===== src/rtl/filter_pkg.sv =====
// Shared types and constants for the synthetic video pattern source.
package filter_pkg;

  typedef enum logic [1:0] {
    PAT_RAMP    = 2'd0,
    PAT_BARS    = 2'd1,
    PAT_CHECKER = 2'd2,
    PAT_SOLID   = 2'd3
  } pat_sel_e;

  typedef enum logic [1:0] {
    ST_IDLE  = 2'd0,
    ST_RUN   = 2'd1,
    ST_DRAIN = 2'd2
  } gen_state_e;

  localparam int DEF_DATA_WIDTH = 8;
  localparam int DEF_H_ACTIVE   = 64;
  localparam int DEF_H_FP       = 4;
  localparam int DEF_H_SYNC     = 4;
  localparam int DEF_H_BP       = 8;
  localparam int DEF_V_ACTIVE   = 48;
  localparam int DEF_V_FP       = 2;
  localparam int DEF_V_SYNC     = 2;
  localparam int DEF_V_BP       = 2;

  // Luma of the eight colour bars, left to right, for 8-bit components.
  localparam logic [7:0] BAR_Y [8] = '{8'd235, 8'd210, 8'd170, 8'd145,
                                       8'd106, 8'd81,  8'd41,  8'd16};

  // Counters are at least 4 bits so the checkerboard can always use bit 3.
  function automatic int cnt_width(input int n);
    return (n <= 16) ? 4 : $clog2(n);
  endfunction

endpackage


===== src/rtl/filter_hv_counter.sv =====
// Raster position counters: h sweeps each line, v advances on every h wrap.
module filter_hv_counter
  import filter_pkg::*;
#(
  parameter int H_TOTAL = 80,
  parameter int V_TOTAL = 54,
  localparam int HW = cnt_width(H_TOTAL),
  localparam int VW = cnt_width(V_TOTAL)
) (
  input  logic          clk,
  input  logic          rst,
  input  logic          i_adv,
  output logic [HW-1:0] o_h,
  output logic [VW-1:0] o_v,
  output logic          o_h_last,
  output logic          o_v_last,
  output logic          o_frame_last
);

  logic [HW-1:0] h_q, h_d;
  logic [VW-1:0] v_q, v_d;

  assign o_h          = h_q;
  assign o_v          = v_q;
  assign o_h_last     = (int'(h_q) == H_TOTAL - 1);
  assign o_v_last     = (int'(v_q) == V_TOTAL - 1);
  assign o_frame_last = o_h_last && o_v_last;

  always_comb begin
    h_d = h_q;
    v_d = v_q;
    if (i_adv) begin
      if (o_h_last) begin
        h_d = '0;
        v_d = o_v_last ? '0 : v_q + 1'b1;
      end else begin
        h_d = h_q + 1'b1;
      end
    end
  end

  always_ff @(posedge clk) begin
    if (rst) begin
      h_q <= '0;
      v_q <= '0;
    end else begin
      h_q <= h_d;
      v_q <= v_d;
    end
  end

endmodule


===== src/rtl/filter_pattern_gen.sv =====
// Raster timing and YUV test-pattern source feeding the 5x5 filter input.
module filter_pattern_gen
  import filter_pkg::*;
#(
  parameter int DATA_WIDTH = DEF_DATA_WIDTH,
  parameter int H_ACTIVE   = DEF_H_ACTIVE,
  parameter int H_FP       = DEF_H_FP,
  parameter int H_SYNC     = DEF_H_SYNC,
  parameter int H_BP       = DEF_H_BP,
  parameter int V_ACTIVE   = DEF_V_ACTIVE,
  parameter int V_FP       = DEF_V_FP,
  parameter int V_SYNC     = DEF_V_SYNC,
  parameter int V_BP       = DEF_V_BP
) (
  input  logic                  clk,
  input  logic                  rst,
  input  logic                  i_en,
  input  logic [1:0]            i_pat_sel,
  input  logic [DATA_WIDTH-1:0] i_solid_y,
  input  logic [DATA_WIDTH-1:0] i_solid_u,
  input  logic [DATA_WIDTH-1:0] i_solid_v,
  output logic                  o_vs,
  output logic                  o_hs,
  output logic                  o_de,
  output logic [DATA_WIDTH-1:0] o_y,
  output logic [DATA_WIDTH-1:0] o_u,
  output logic [DATA_WIDTH-1:0] o_v,
  output logic                  o_frame_done,
  output logic [15:0]           o_frame_cnt
);

  localparam int H_TOTAL = H_ACTIVE + H_FP + H_SYNC + H_BP;
  localparam int V_TOTAL = V_ACTIVE + V_FP + V_SYNC + V_BP;
  localparam int HW      = cnt_width(H_TOTAL);
  localparam int VW      = cnt_width(V_TOTAL);
  localparam int BAR_W   = H_ACTIVE / 8;
  localparam int BW      = (BAR_W < 2) ? 1 : $clog2(BAR_W);
  localparam int PW      = 4 + 3 * DATA_WIDTH;
  localparam logic [DATA_WIDTH-1:0] MID = {1'b1, {(DATA_WIDTH-1){1'b0}}};

  gen_state_e    state_q, state_d;
  pat_sel_e      pat_q, pat_d, pat_eff;
  logic [BW-1:0] bar_cnt_q, bar_cnt_d;
  logic [2:0]    bar_idx_q, bar_idx_d;
  logic [PW-1:0] s1_q, s1_d;
  logic [PW-1:0] out_q;
  logic [15:0]   frame_cnt_q, frame_cnt_d;

  logic [HW-1:0] h_cnt;
  logic [VW-1:0] v_cnt;
  logic          h_last, v_last, frame_last;
  logic          active;

  assign active = (state_q != ST_IDLE);

  filter_hv_counter #(
    .H_TOTAL(H_TOTAL),
    .V_TOTAL(V_TOTAL)
  ) u_hv (
    .clk         (clk),
    .rst         (rst),
    .i_adv       (active),
    .o_h         (h_cnt),
    .o_v         (v_cnt),
    .o_h_last    (h_last),
    .o_v_last    (v_last),
    .o_frame_last(frame_last)
  );

  // Dropping i_en only takes effect at a frame boundary.
  always_comb begin
    state_d = state_q;
    case (state_q)
      ST_IDLE:  if (i_en) state_d = ST_RUN;
      ST_RUN:   if (!i_en) state_d = frame_last ? ST_IDLE : ST_DRAIN;
      ST_DRAIN: if (frame_last) state_d = i_en ? ST_RUN : ST_IDLE;
      default:  state_d = ST_IDLE;
    endcase
  end

  always_comb begin
    pat_eff   = ((h_cnt == '0) && (v_cnt == '0)) ? pat_sel_e'(i_pat_sel) : pat_q;
    pat_d     = active ? pat_eff : pat_q;
    bar_cnt_d = bar_cnt_q;
    bar_idx_d = bar_idx_q;
    if (active) begin
      if (h_last) begin
        bar_cnt_d = '0;
        bar_idx_d = '0;
      end else if (int'(bar_cnt_q) == BAR_W - 1) begin
        bar_cnt_d = '0;
        bar_idx_d = bar_idx_q + 3'd1;
      end else begin
        bar_cnt_d = bar_cnt_q + 1'b1;
      end
    end
  end

  // Stage 1: timing decode and pixel value for the current raster position.
  always_comb begin
    logic                  de_c, hs_c, vs_c, done_c;
    logic [DATA_WIDTH-1:0] y_c, u_c, v_c, x_dw, l_dw;
    x_dw   = DATA_WIDTH'(h_cnt);
    l_dw   = DATA_WIDTH'(v_cnt);
    de_c   = active && (int'(h_cnt) < H_ACTIVE) && (int'(v_cnt) < V_ACTIVE);
    hs_c   = active && (int'(h_cnt) >= H_ACTIVE + H_FP)
                    && (int'(h_cnt) <  H_ACTIVE + H_FP + H_SYNC);
    vs_c   = active && (int'(v_cnt) >= V_ACTIVE + V_FP)
                    && (int'(v_cnt) <  V_ACTIVE + V_FP + V_SYNC);
    done_c = active && h_last && v_last;
    y_c    = '0;
    u_c    = '0;
    v_c    = '0;
    if (de_c) begin
      case (pat_eff)
        PAT_RAMP: begin
          y_c = x_dw + l_dw;
          u_c = x_dw;
          v_c = l_dw;
        end
        PAT_BARS: begin
          y_c = DATA_WIDTH'(BAR_Y[bar_idx_q]) << (DATA_WIDTH - 8);
          u_c = MID;
          v_c = MID;
        end
        PAT_CHECKER: begin
          y_c = (h_cnt[3] ^ v_cnt[3]) ? '1 : '0;
          u_c = MID;
          v_c = MID;
        end
        default: begin
          y_c = i_solid_y;
          u_c = i_solid_u;
          v_c = i_solid_v;
        end
      endcase
    end
    s1_d = {vs_c, hs_c, de_c, done_c, y_c, u_c, v_c};
  end

  assign frame_cnt_d = frame_cnt_q + {15'd0, s1_q[PW-4]};

  always_ff @(posedge clk) begin
    if (rst) begin
      state_q     <= ST_IDLE;
      pat_q       <= PAT_RAMP;
      bar_cnt_q   <= '0;
      bar_idx_q   <= '0;
      s1_q        <= '0;
      out_q       <= '0;
      frame_cnt_q <= '0;
    end else begin
      state_q     <= state_d;
      pat_q       <= pat_d;
      bar_cnt_q   <= bar_cnt_d;
      bar_idx_q   <= bar_idx_d;
      s1_q        <= s1_d;
      out_q       <= s1_q;
      frame_cnt_q <= frame_cnt_d;
    end
  end

  assign o_vs         = out_q[PW-1];
  assign o_hs         = out_q[PW-2];
  assign o_de         = out_q[PW-3];
  assign o_frame_done = out_q[PW-4];
  assign o_y          = out_q[3*DATA_WIDTH-1:2*DATA_WIDTH];
  assign o_u          = out_q[2*DATA_WIDTH-1:DATA_WIDTH];
  assign o_v          = out_q[DATA_WIDTH-1:0];
  assign o_frame_cnt  = frame_cnt_q;

endmodule


===== config.mk =====
export PLATFORM = asap7
export DESIGN_NAME = filter_pattern_gen
export DESIGN_NICKNAME = d
export VERILOG_FILES = /design/src/rtl/filter_pkg.sv /design/src/rtl/filter_hv_counter.sv /design/src/rtl/filter_pattern_gen.sv
export SDC_FILE = /design/constraint.sdc
export NUM_CORES = 1
export LEC_CHECK = 0
export ABC_AREA = 0
export BUFFER_PORTS_ARGS = -buffer_cell BUFx2_ASAP7_75t_R
export CAP_MARGIN = 10
export CORE_MARGIN = 2.5
export CORE_UTILIZATION = 62
export CORNER = BC
export DETAILED_ROUTE_END_ITERATION = 8
export PLACE_DENSITY = 0.86
export SLEW_MARGIN = 20
export SYNTH_ARGS = -nofsm -noshare
export SYNTH_HDL_FRONTEND = slang
export SYNTH_SLANG_ARGS = --single-unit

===== constraint.sdc =====
# times in ps, capacitances in fF
create_clock -name clk -period 500 [get_ports clk]
set_input_delay 50 -clock clk [delete_from_list [all_inputs] [get_ports clk]]
set_output_delay 50 -clock clk [all_outputs]
set_load 2 [all_outputs]

* Word level (Yosys, flattened, before mapping)
Memories as Yosys holds them, arrays and structs flattened.
Cells that the tools add are included.
** Storage, ports and cells
- Memories :: 1
- Register bits after elaboration :: 95
- Logic and storage cells :: 77
- Memory bits (read-only) :: 64
- Bits of input ports :: 29
- Output and inout bits :: 44
** Memories
- (name not given) :: depth 8, width 8, read ports 1, clocked after memory_dff 0, write ports 0, RTL line filter_pattern_gen.sv:122 : y_c = DATA_WIDTH'(BAR_Y[bar_idx_q]) << (DATA_WIDTH - 8);
** Cells by class
- Multiplexer cells :: 19
- Order comparisons :: 7
- Eq/ne operators :: 10
- Reductions and logical operators :: 21
- $add $sub $neg :: 6
- Bitwise operators :: 3
** Operators with widths (count)
- case mux 8 bit (2 select lines) :: 2
- 2-to-1 mux 8 bit :: 3
- case mux 8 bit (3 select lines) :: 1
- adder 16 x 1 -> 16 bit :: 1
- less-than comparator 7 bit (second input constant) :: 2
- less-than comparator 6 bit (second input constant) :: 2
- 2-to-1 mux 3 bit :: 4
- logical AND 1 bit :: 10
- 2-to-1 mux 2 bit :: 5
- adder 7 x 6 -> 8 bit :: 1
- adder 7 x 1 -> 7 bit (second input constant) :: 1
- == test 7 bit (second input constant) :: 1
- >= comparator 7 bit (second input constant) :: 1
- logical NOT 7 bit :: 1
- 2-to-1 mux 7 bit :: 1
- adder 3 x 1 -> 3 bit (second input constant) :: 2
- adder 6 x 1 -> 6 bit (second input constant) :: 1
- == test 6 x 5 -> 1 bit (second input constant) :: 1
- >= comparator 6 bit (second input constant) :: 1
- logical NOT 6 bit :: 1
- 2-to-1 mux 6 bit :: 1
- != test 2 bit (second input constant) :: 3
- case mux 2 bit (3 select lines) :: 1
- == test 2 x 1 -> 1 bit (second input constant) :: 2
- 12 further kinds :: 17

* Depth between registers and ports, before layout
Gate-level depths: netlist of the first run.
- Depth after elaboration :: 6
- Depth in mapped cells :: 9
- Depth with buffers taken out :: 8

* By module
Synthesis of the first run repeated with hierarchy kept, for this count alone.
** Unflattened totals
- Cell total of the unflattened synthesis :: 469
- Area total of the unflattened synthesis :: 61.600 µm²
** By module, submodules not included
- filter_pattern_gen :: area an instance 51.540 µm², cells each 386, times used 1
- filter_hv_counter :: area an instance 10.060 µm², cells each 83, times used 1

* Worst setup path before layout of the first run
Ideal clock, no wire load.
- Kind :: reg2reg
- Start :: reg u_hv.v_q[1], in the netlist u_hv.o_v[1]
- End :: reg s1_q[22]
- Period minus slack after synthesis :: 224.6 ps
- Path buffers :: 1
- Path slack :: 275.4 ps
- Library setup time :: 15.3 ps
- Data arrival time :: 209.2 ps
- Cell stages (with the launch flop) :: 10
- Cells stage by stage :: DFFHQNx1 > BUFx2 > INVx1 > FAx1 > MAJx2 > MAJx2 > OAI21x1 > MAJx2 > XNOR2x2 > AO221x1
** Between the ends
- Cells in the longest elaborated chain, start to end :: 5
- Elaborated cells on any way between the ends :: 12
- Classes of those cells :: 1 x add/sub; 1 x order compare; 2 x eq/ne; 2 x mux; 1 x bitwise; 5 x reduce/logical
** RTL lines
- start, declared :: RTL line filter_hv_counter.sv:21 : logic [VW-1:0] v_q, v_d;
- start signal, assigned :: RTL line filter_hv_counter.sv:48 : v_q <= v_d;
- parallel branches: the longest is 5 deep, another holds adder 7 x 6 -> 8 bit
- end signal, assigned :: RTL line filter_pattern_gen.sv:149 : s1_q <= '0;
- end signal, assigned :: RTL line filter_pattern_gen.sv:157 : s1_q <= s1_d;
- end, declared :: RTL line filter_pattern_gen.sv:45 : logic [PW-1:0] s1_q, s1_d;
Several ways; the timed one is not identified.
A chain may end at the register's enable or synchronous reset.

* Worst setup path after layout of the first run
Same ends and word-level chain as after synthesis.

==> results of run 1 <==
## worst paths after layout
path | end | slack, ps | cells past startpoint
max | s1_q[22] | 248 | 8
min | s1_q[14] | 6 | 2
max reg2reg | s1_q[22] | 248 | 8
min reg2reg | out_q[12] | 32 | 1
## cells by family (layout without fill, tap and decap cells)
group / Yosys count / count (layout) / synth area share
AOI/OAI and AO/OA: 61 / 61 / 0.116
xor gates and xnor gates: 24 / 24 / 0.0624
adders and majority gates: 6 / 6 / 0.0138
buffers and inverters: 88 / 146 / 0.0950
DFF: 95 / 95 / 0.445
and+or+nand+nor: 180 / 180 / 0.267
## flip-flops by register name, indices dropped and copies added, names as in the netlist
register	flops
pat_q	2
bar_cnt_q	3
s1_q	28
u_hv.o_h	7
bar_idx_q	3
o_frame_cnt	16
u_hv.o_v	6
out_q	28
state_q	2
## layout make-up
cell class	instances	share of cell area
Clock buffer	13	0.0291
Clock inverter	3	0.00722
Inverter	58	0.0370
Multi-Input combinational cell	271	0.416
Sequential cell	95	0.403
Tap cell	72	0.0306
Timing Repair Buffer	72	0.0764
## critical path, stage by stage, from the launching register on
cell and delay (ps):
DFFHQNx1_ASAP7_75t_R 65, INVx1_ASAP7_75t_R 28, FAx1_ASAP7_75t_R 29, MAJx2_ASAP7_75t_R 26
MAJx2_ASAP7_75t_R 22, OAI21x1_ASAP7_75t_R 11, MAJx2_ASAP7_75t_R 18, XNOR2x2_ASAP7_75t_R 21
AO221x1_ASAP7_75t_R 21
## cell usage in the layout (no fill, tap or decap), drive strengths merged, types with 5 or more instances in the layout
cell type	n
DFFHQN	95
BUF	85
INV	60
NOR2	49
AND3	48
NAND2	24
AND2	20
OA21	19
XNOR2	14
OR3	13
OAI21	11
XOR2	10
OA211	10
OR2	9
AO21	7
OR4	6
MAJ	5
AND4	5
## synth_stat cells, types with 5 or more instances
library cell	count
AND3x1_ASAP7_75t_R	46
OR3x1_ASAP7_75t_R	12
NOR2x1_ASAP7_75t_R	48
OR2x2_ASAP7_75t_R	7
OR4x1_ASAP7_75t_R	6
MAJx2_ASAP7_75t_R	5
XNOR2x2_ASAP7_75t_R	12
AO21x1_ASAP7_75t_R	7
BUFx2_ASAP7_75t_R	13
NAND2x1_ASAP7_75t_R	22
INVx1_ASAP7_75t_R	58
OA21x2_ASAP7_75t_R	19
AND2x2_ASAP7_75t_R	18
DFFHQNx1_ASAP7_75t_R	95
OA211x2_ASAP7_75t_R	10
XOR2x2_ASAP7_75t_R	10
OAI21x1_ASAP7_75t_R	11
BUFx6f_ASAP7_75t_R	10
## metrics by stage
| stage | instance area (sq um) | instances |
|---|---|---|
| 6_report | 68.7 | 584 |
| 3_3_place_gp | 66.2 | 568 |
| 3_5_place_dp | 66.2 | 568 |
| 4_1_cts | 68.7 | 584 |
| 2_1_floorplan | 62.2 | 454 |
| 5_1_grt | 68.7 | 584 |
## metal layers
metal | vias up | routed length, microns | track usage
M3 | 191 | 499 | 0.109
M1 | 1572 | - | -
M5 | 0 | 63 | 0.0246
M2 | 2018 | 400 | 0.117
M6 | 0 | 0 | 0
M4 | 56 | 91 | 0.0240
M7 | - | 0 | 0
## power by group through the flow
| stage | clock (W) | sequential [W] | combinational (W) |
|---|---|---|---|
| 2_1_floorplan | 0 | 0.000315 | 0.0000873 |
| 3_3_place_gp | 0 | 0.000318 | 0.0000849 |
| 3_5_place_dp | 0 | 0.000318 | 0.0000857 |
| 4_1_cts | 0.000214 | 0.000306 | 0.0000860 |
| 5_1_grt | 0.000222 | 0.000307 | 0.0000899 |
| 6_report | 0.000212 | 0.000306 | 0.0000860 |
==> results.yml, run 1 <==
layout:
  nFillCells: 456
  fin_nets: 537
  multi_input_area_sq_um: 28.6
  ff_latch_area_sq_um: 27.7
  area_delta_synth_final_pct: 10.4
  drive_gt1_frac: 0.363
  postLayoutCoreUtil: 0.711
  num_antenna_cells: 0
sta:
  rsz0062_at_grt: "no"
  timing.final.hold_violations: 0
  worstMarginPinSlew_ps: 159
  period_needed_ps: 252
  slew_headroom: 0.503
  layout_setup_ws_ps: 248
  clock-skew-final_ps: 5.40
  min_period_over_period: 0.503
  holdWs_ps: 6.14
  fmax_mhz: 3970
  finalSetupViolations: 0
  drv_slew: 0
  finalSetupTns_ps: 0
yosys:
  synth.distinct_cells: 42
  syn_area_sq_um: 62.2
  syn-num-nets: 484
  synth-seq-area-share: 0.445
  post_synthesis_cell_count: 454
  postSynthRegisterBits: 95
  synthDominantCellAreaShare: 0.445
  avgSynthCellArea_sq_um: 0.137
  most_area_consuming_cells_after_synthesis: "DFFHQNx1_ASAP7_75t_R 45%, NOR2x1_ASAP7_75t_R 6.8%, AND3x1_ASAP7_75t_R 6.5%"
  asyncSetResetFlopFracSynth: 0
  synth_top_area_cell: "DFFHQNx1_ASAP7_75t_R"
  synth_ff_type: "DFFHQNx1_ASAP7_75t_R"
  synth.yosys.warnings: 1
worst_setup_path:
  required_ps: 542
  timing.critical_path.arrival_ps: 293
  start_kind: "flop"
  crit_path_start: "u_hv.o_v[1]"
  worstSetupPathType: "flop to flop"
  worst-path-max-fanout: 10
  r2r-start: "u_hv.o_v[1]"
  timing.critical_path.to_type: "flop"
global_route:
  grt_use_total: 0.0563
  grt_first_pass_wirelength_mm: 1.66
  number_of_global_route_vias_before_repair: 3607
  global_route.overflow_total: 0
  grt_start_max_net_pins: 34
cts:
  cts_made_buffers: 9
  post-cts-setup-buffers: 0
  worst_setup_hold_path_clk_slew_ps: 35
  clk_path_buf_depth: 2
  hold_fix_buffers_at_cts: 0
  cts_root_buf: "BUFx2_ASAP7_75t_R"
  tritoncts: "built"
  htreeDepth: 3
  clk_latency_ps: 52
  post_cts_resize_count: 0
  clock-sinks: 95
run:
  max_cap_viol_count: 0
outcome:
  outcome: "completed"
power:
  net-switching-power_w: 0.000155
  cell_internal_pwr_w: 0.000449
  comb_power_share: 0.142
  sequential_fraction_of_design_power: 0.507
  power.clock.fraction: 0.351
  swShare: 0.257
  power_per_cell_area_nw_per_um2: 8800
  power.ir.vdd_worst_v: 0.00314
  total_leakage_power_nw: 42.8
  p_total_w: 0.000604
floorplan:
  initial_util: 0.644
  placeable_core_region_sq_um: 96.6
  die_area_sq_um: 225
  die_width_microns: 15.0
  die_height_microns: 15.0
  count_of_boundary_i_o_pins: 73
  row_count: 36
drt:
  iteration_0_drc_count_of_the_detailed_router: 97
  detail-route-antenna-nets: 0
  totalWireLength_mm: 1.06
  routedWlPerCell_microns: 1.81
  drc: 0
  num_vias: 3837
  routed_via_density: 6.57
  detail_route.first_pass.iterations: 4
placement:
  placement.setup.worst_slack_ps: 215
  post_detailed_placement_half_perimeter_wirelength_microns: 804
  place_congestion: 0.549
  place.port_buffers: 72
min_path:
  timing.hold.worst.start: "i_solid_u[6]"
  worstHoldPathType: "input port to flop"
Note: power is estimated with default switching activity, not from simulation.
==> run 2: changes to the inputs <==
--- a/config.mk
+++ b/config.mk
@@ -9,10 +9,10 @@
 export BUFFER_PORTS_ARGS = -buffer_cell BUFx2_ASAP7_75t_R
 export CAP_MARGIN = 10
 export CORE_MARGIN = 2.5
-export CORE_UTILIZATION = 62
+export CORE_UTILIZATION = 52
 export CORNER = BC
 export DETAILED_ROUTE_END_ITERATION = 8
-export PLACE_DENSITY = 0.86
+export PLACE_DENSITY = 0.77
 export SLEW_MARGIN = 20
 export SYNTH_ARGS = -nofsm -noshare
 export SYNTH_HDL_FRONTEND = slang
==> constraint.sdc (replaced) <==
# times in ps, capacitances in fF
create_clock -name clk -period 220 [get_ports clk]
set_input_delay 22 -clock clk [delete_from_list [all_inputs] [get_ports clk]]
set_output_delay 22 -clock clk [all_outputs]
set_load 2 [all_outputs]
==> results.yml, run 2 (synthesized netlist as in run 1, its figures left out) <==
outcome:
  outcome: "completed"
layout:
  fin_nets: 605
  area_delta_synth_final_pct: 19.9
  layout_commonest_cell: "BUFx2_ASAP7_75t_R"
  commonest_non_fill_non_tap_cells_in_the_layout: "98 x BUFx2_ASAP7_75t_R, 94 x DFFHQNx1_ASAP7_75t_R, 57 x INVx1_ASAP7_75t_R, 48 x NOR2x1_ASAP7_75t_R, 46 x AND3x1_ASAP7_75t_R"
  drive_gt1_frac: 0.441
  fin_area_sq_um: 74.5
  num_antenna_cells: 0
cts:
  cts_made_buffers: 9
  worst_setup_hold_path_clk_slew_ps: 22
  clock-sinks: 95
  tritoncts: "built"
  clk_latency_ps: 49
  clk_path_buf_depth: 2
  htreeDepth: 3
  cts_root_buf: "BUFx4_ASAP7_75t_R"
worst_setup_path:
  critical_path.endpoint: "s1_q[18]"
  worst-path-max-fanout: 20
  r2r_cells: 6
  crit_path_start: "u_hv.o_v[1]"
  r2r_end: "s1_q[18]"
  flop_to_flop_setup_slack_ps: 6
  worstSetupPathType: "flop to flop"
  start_kind: "flop"
  r2r-start: "u_hv.o_v[1]"
  timing.critical_path.to_type: "flop"
  required_ps: 261
  timing.critical_path.arrival_ps: 255
drt:
  routed_via_density: 6.18
  top_layer_used: "M5"
  totalWireLength_mm: 1.17
  dr_wl_m4_microns: 97
  drc: 0
  iteration_0_drc_count_of_the_detailed_router: 132
  detail-route-antenna-nets: 0
  routedWlPerCell_microns: 1.78
  drt-m2-wl_microns: 430
  routed-wl-m3_microns: 564
  num_vias: 4069
  detail_route.first_pass.iterations: 4
global_route:
  number_of_global_route_vias_before_repair: 3913
  grt_start_max_net_pins: 31
  global_route.overflow_total: 0
  grt_first_pass_wirelength_mm: 1.86
  grt_use_total: 0.0569
min_path:
  holdPathStages: 4
  worstHoldPathType: "input port to flop"
placement:
  place.port_buffers: 72
  post_detailed_placement_half_perimeter_wirelength_microns: 922
  place_congestion: 0.576
  post_dp_cell_area_sq_um: 70.0
power:
  p_total_w: 0.00141
  cell_internal_pwr_w: 0.00106
  comb_power_share: 0.166
  sequential_fraction_of_design_power: 0.489
  power.ir.vdd_worst_v: 0.0137
  swShare: 0.249
  power.clock.fraction: 0.345
  total_leakage_power_nw: 50.3
  power_per_cell_area_nw_per_um2: 19000
  net-switching-power_w: 0.000352
sta:
  rsz0062_at_grt: "no"
  drv_slew: 0
  fmax_mhz: 4670
  worstMarginPinSlew_ps: 100
  clock-skew-final_ps: 3.63
  finalSetupViolations: 0
  period_needed_ps: 214
  holdWs_ps: 3.16
  min_period_over_period: 0.974
  timing.final.hold_violations: 0
  finalSetupTns_ps: 0
  slew_headroom: 0.687
run:
  max_cap_viol_count: 0
floorplan:
  count_of_boundary_i_o_pins: 73
  die_height_microns: 15.9
  die_area_sq_um: 254
  placeable_core_region_sq_um: 114
  initial_util: 0.544
  row_count: 39
  die_width_microns: 15.9
==> run 2: metal layers <==
layer	global-route usage	vias to the layer above
M1	-	1708
M2	0.119	2088
M3	0.115	215
M4	0.0153	58
M5	0.0277	0
M6	0	0
M7	0	-
==> run 2: how the worst min path moves through the flow <==
stage	from	to	slack, ps
after detailed placement	s1_q[25]	out_q[25]	33
after CTS	i_solid_y[3]	s1_q[19]	0.4
after global routing	i_solid_y[5]	s1_q[21]	1
after floorplan	i_en	state_q[0]	21
after global placement	s1_q[8]	out_q[8]	33
final	i_solid_y[5]	s1_q[21]	3
==> run 2: power by group through the flow <==
stage	Clock, W	Sequential (W)	Combinational [W]
after floorplan	0	0.000717	0.000203
after global placement	0	0.000718	0.000213
after detailed placement	0	0.000719	0.000216
after CTS	0.000493	0.000692	0.000225
after global routing	0.000509	0.000693	0.000245
final	0.000488	0.000692	0.000235
==> run 2: final cells by class <==
cell class / count / area, sq um
Fill cell: 561 / 39.7
Multi-Input combinational cell: 271 / 28.6
Sequential cell: 95 / 27.7
Timing Repair Buffer: 140 / 11.0
Inverter: 58 / 2.55
Tap cell: 78 / 2.27
Clock buffer: 14 / 2.17
Clock inverter: 2 / 0.175
==> run 2: critical path, stage by stage, from the launching register on <==
cell and delay, ps:
DFFHQNx1_ASAP7_75t_R 51, AND2x2_ASAP7_75t_R 20, AND4x2_ASAP7_75t_R 41, OR2x6_ASAP7_75t_R 27, AND2x4_ASAP7_75t_R 25, OA211x2_ASAP7_75t_R 24
OA21x2_ASAP7_75t_R 15
==> run 2: stage by stage <==
stage	std cells	setup slack, ps	util
CTS	654	3.36	0.648
finish	658	5.72	0.652
detailed placement	615	1.24	0.613
global placement	615	4.10	0.613
floorplan	454	-1.16	-
global route	658	0.741	0.652
==> run 2: what timing repair did <==
action                                  CTS  global route
endpoints found under the setup margin    0             5
hold buffers                             23             1
resized for setup                         0             2
setup buffers                             0             3
hold endpoints to repair                 19             1
==> run 3: changes to the inputs <==
--- a/config.mk
+++ b/config.mk
@@ -9,10 +9,10 @@
 export BUFFER_PORTS_ARGS = -buffer_cell BUFx2_ASAP7_75t_R
 export CAP_MARGIN = 10
 export CORE_MARGIN = 2.5
-export CORE_UTILIZATION = 52
+export CORE_UTILIZATION = 62
 export CORNER = BC
 export DETAILED_ROUTE_END_ITERATION = 8
-export PLACE_DENSITY = 0.77
+export PLACE_DENSITY = 0.86
 export SLEW_MARGIN = 20
 export SYNTH_ARGS = -nofsm -noshare
 export SYNTH_HDL_FRONTEND = slang
==> constraint.sdc (replaced) <==
# times in ps, capacitances in fF
create_clock -name clk -period 254 [get_ports clk]
set_input_delay 25.4 -clock clk [delete_from_list [all_inputs] [get_ports clk]]
set_output_delay 25.4 -clock clk [all_outputs]
set_load 2 [all_outputs]
==> results.yml, run 3 (synthesized netlist as in run 1, its figures left out) <==
outcome:
  outcome: "completed"
min_path:
  worstHoldPathType: "input port to flop"
  holdPathStages: 3
  holdPathEnd: "s1_q[15]"
  timing.hold.worst.start: "i_solid_u[7]"
floorplan:
  die_height_microns: 15.0
  die_area_sq_um: 225
  count_of_boundary_i_o_pins: 73
  placeable_core_region_sq_um: 96.6
  die_width_microns: 15.0
  initial_util: 0.644
  row_count: 36
cts:
  clk_path_buf_depth: 2
  cts_root_buf: "BUFx2_ASAP7_75t_R"
  cts_made_buffers: 9
  clock-sinks: 95
  clk_latency_ps: 52
  tritoncts: "built"
  worst_setup_hold_path_clk_slew_ps: 35
  htreeDepth: 3
power:
  power_per_cell_area_nw_per_um2: 16500
  swShare: 0.264
  sequential_fraction_of_design_power: 0.510
  total_leakage_power_nw: 46.1
  net-switching-power_w: 0.000312
  cell_internal_pwr_w: 0.000868
  power.ir.vdd_worst_v: 0.00778
  power.clock.fraction: 0.335
  comb_power_share: 0.155
sta:
  rsz0062_at_grt: "no"
  worstMarginPinSlew_ps: 95.6
  timing.final.hold_violations: 0
  min_period_over_period: 0.932
  slew_headroom: 0.701
  fmax_mhz: 4220
  clock-skew-final_ps: 5.45
  finalSetupViolations: 0
  finalSetupTns_ps: 0
  drv_slew: 0
  period_needed_ps: 237
worst_setup_path:
  required_ps: 293
  cpPeakStageDelay_ps: 51
  start_kind: "flop"
  timing.critical_path.arrival_ps: 275
  flop_to_flop_setup_slack_ps: 17
  r2r-start: "o_frame_cnt[1]"
  timing.critical_path.cells: "OR5x1 -> OR4x1 -> OR4x1 -> OR2x2 -> XNOR2x1 -> NOR2x1"
  cpMaxStageDelayCell: "DFFHQNx1_ASAP7_75t_R"
  worstSetupPathType: "flop to flop"
  r2r_end: "o_frame_cnt[15]"
  timing.critical_path.mode_cell: "OR4x1_ASAP7_75t_R"
  timing.critical_path.to_type: "flop"
  r2r_cells: 6
  worst-path-max-fanout: 5
drt:
  drt-m2-wl_microns: 425
  iteration_0_drc_count_of_the_detailed_router: 56
  routed_via_density: 6.52
  totalWireLength_mm: 1.16
  dr_wl_m4_microns: 104
  drc: 0
  detail-route-antenna-nets: 0
  routedWlPerCell_microns: 1.85
  routed-wl-m3_microns: 566
  num_vias: 4077
  detail_route.first_pass.iterations: 4
layout:
  drive_gt1_frac: 0.410
  area_delta_synth_final_pct: 15.0
  num_antenna_cells: 0
  commonest_non_fill_non_tap_cells_in_the_layout: "104 x BUFx2_ASAP7_75t_R, 95 x DFFHQNx1_ASAP7_75t_R, 58 x INVx1_ASAP7_75t_R, 48 x NOR2x1_ASAP7_75t_R, 46 x AND3x1_ASAP7_75t_R"
  fin_nets: 578
  layout_commonest_cell: "BUFx2_ASAP7_75t_R"
  nFillCells: 459
  postLayoutCoreUtil: 0.741
placement:
  place.port_buffers: 72
  place_congestion: 0.553
  post_detailed_placement_half_perimeter_wirelength_microns: 871
global_route:
  grt_first_pass_wirelength_mm: 1.84
  grt_use_total: 0.0615
  grt_start_max_net_pins: 32
  number_of_global_route_vias_before_repair: 3868
  global_route.overflow_total: 0
run:
  max_cap_viol_count: 0
-- run 3: changes by cell type in the layout (fill, tap and decap cells not counted), sizes merged --
cell / before / now
BUF: 154 / 126
INV: 60 / 61
-- run 3: per-stage QoR --
step / std cells / cell area, sq um / hold slack [ps] / setup slack (ps) / total power (W)
after global routing: 625 / 71.5 / 1.77 / 11.3 / 0.00121
after detailed placement: 586 / 67.7 / 33.0 / 24.8 / 0.000797
after global placement: 586 / 67.7 / 32.9 / 27.7 / 0.000794
final: 625 / 71.5 / 4.91 / 17.2 / 0.00118
after floorplan: 454 / 62.2 / 24.9 / 29.4 / 0.000793
after CTS: 623 / 71.4 / 0.214 / 18.5 / 0.00118
-- run 3: how the worst max path moves through the flow --
stage | end | slack (ps) | depth (start not counted) | from
3_5_place_dp | s1_q[6] | 25 | 6 | u_hv.o_h[0]
3_3_place_gp | s1_q[15] | 28 | 5 | u_hv.o_h[0]
4_1_cts | o_frame_cnt[15] | 19 | 6 | o_frame_cnt[1]
6_report | o_frame_cnt[15] | 17 | 6 | o_frame_cnt[1]
2_1_floorplan | s1_q[22] | 29 | 9 | u_hv.o_v[1]
5_1_grt | o_frame_cnt[15] | 11 | 6 | o_frame_cnt[1]
-- run 3: area by class of cell --
cell class                      instances  area, sq um  area share
Clock buffer                           13         1.79      0.0251
Clock inverter                          3        0.321     0.00448
Inverter                               58         2.54      0.0355
Multi-Input combinational cell        271         28.6       0.400
Sequential cell                        95         27.7       0.387
Tap cell                               72         2.10      0.0294
Timing Repair Buffer                  113         8.50       0.119
-- run 3: worst max-delay path, delay by kind of cell (launching register included) --
family / cells / cell delay (ps)
XOR/XNOR: 1 / 16
flip-flops: 1 / 51
AND/OR/NAND/NOR: 5 / 155
-- run 3: power by group through the flow --
stage                     Clock [W]  Sequential (W)  Combinational [W]
final                      0.000395        0.000602           0.000182
after global routing       0.000413        0.000604           0.000191
after CTS                  0.000397        0.000602           0.000182
after detailed placement          0        0.000624           0.000173
after global placement            0        0.000624           0.000170
after floorplan                   0        0.000621           0.000172
-- run 3: timing repair --
item / CTS / global route
endpoints found under the setup margin: 0 / 0
setup buffers: 0 / 0
hold buffers: 21 / 2
hold endpoints to repair: 18 / 2
resized for setup: 0 / 0
-- run 3: layer usage --
metal / track usage / up-vias
M1: - / 1653
M2: 0.129 / 2137
M3: 0.126 / 230
M4: 0.0212 / 55
M5: 0.0232 / 2
M6: 0 / 0
M7: 0 / -
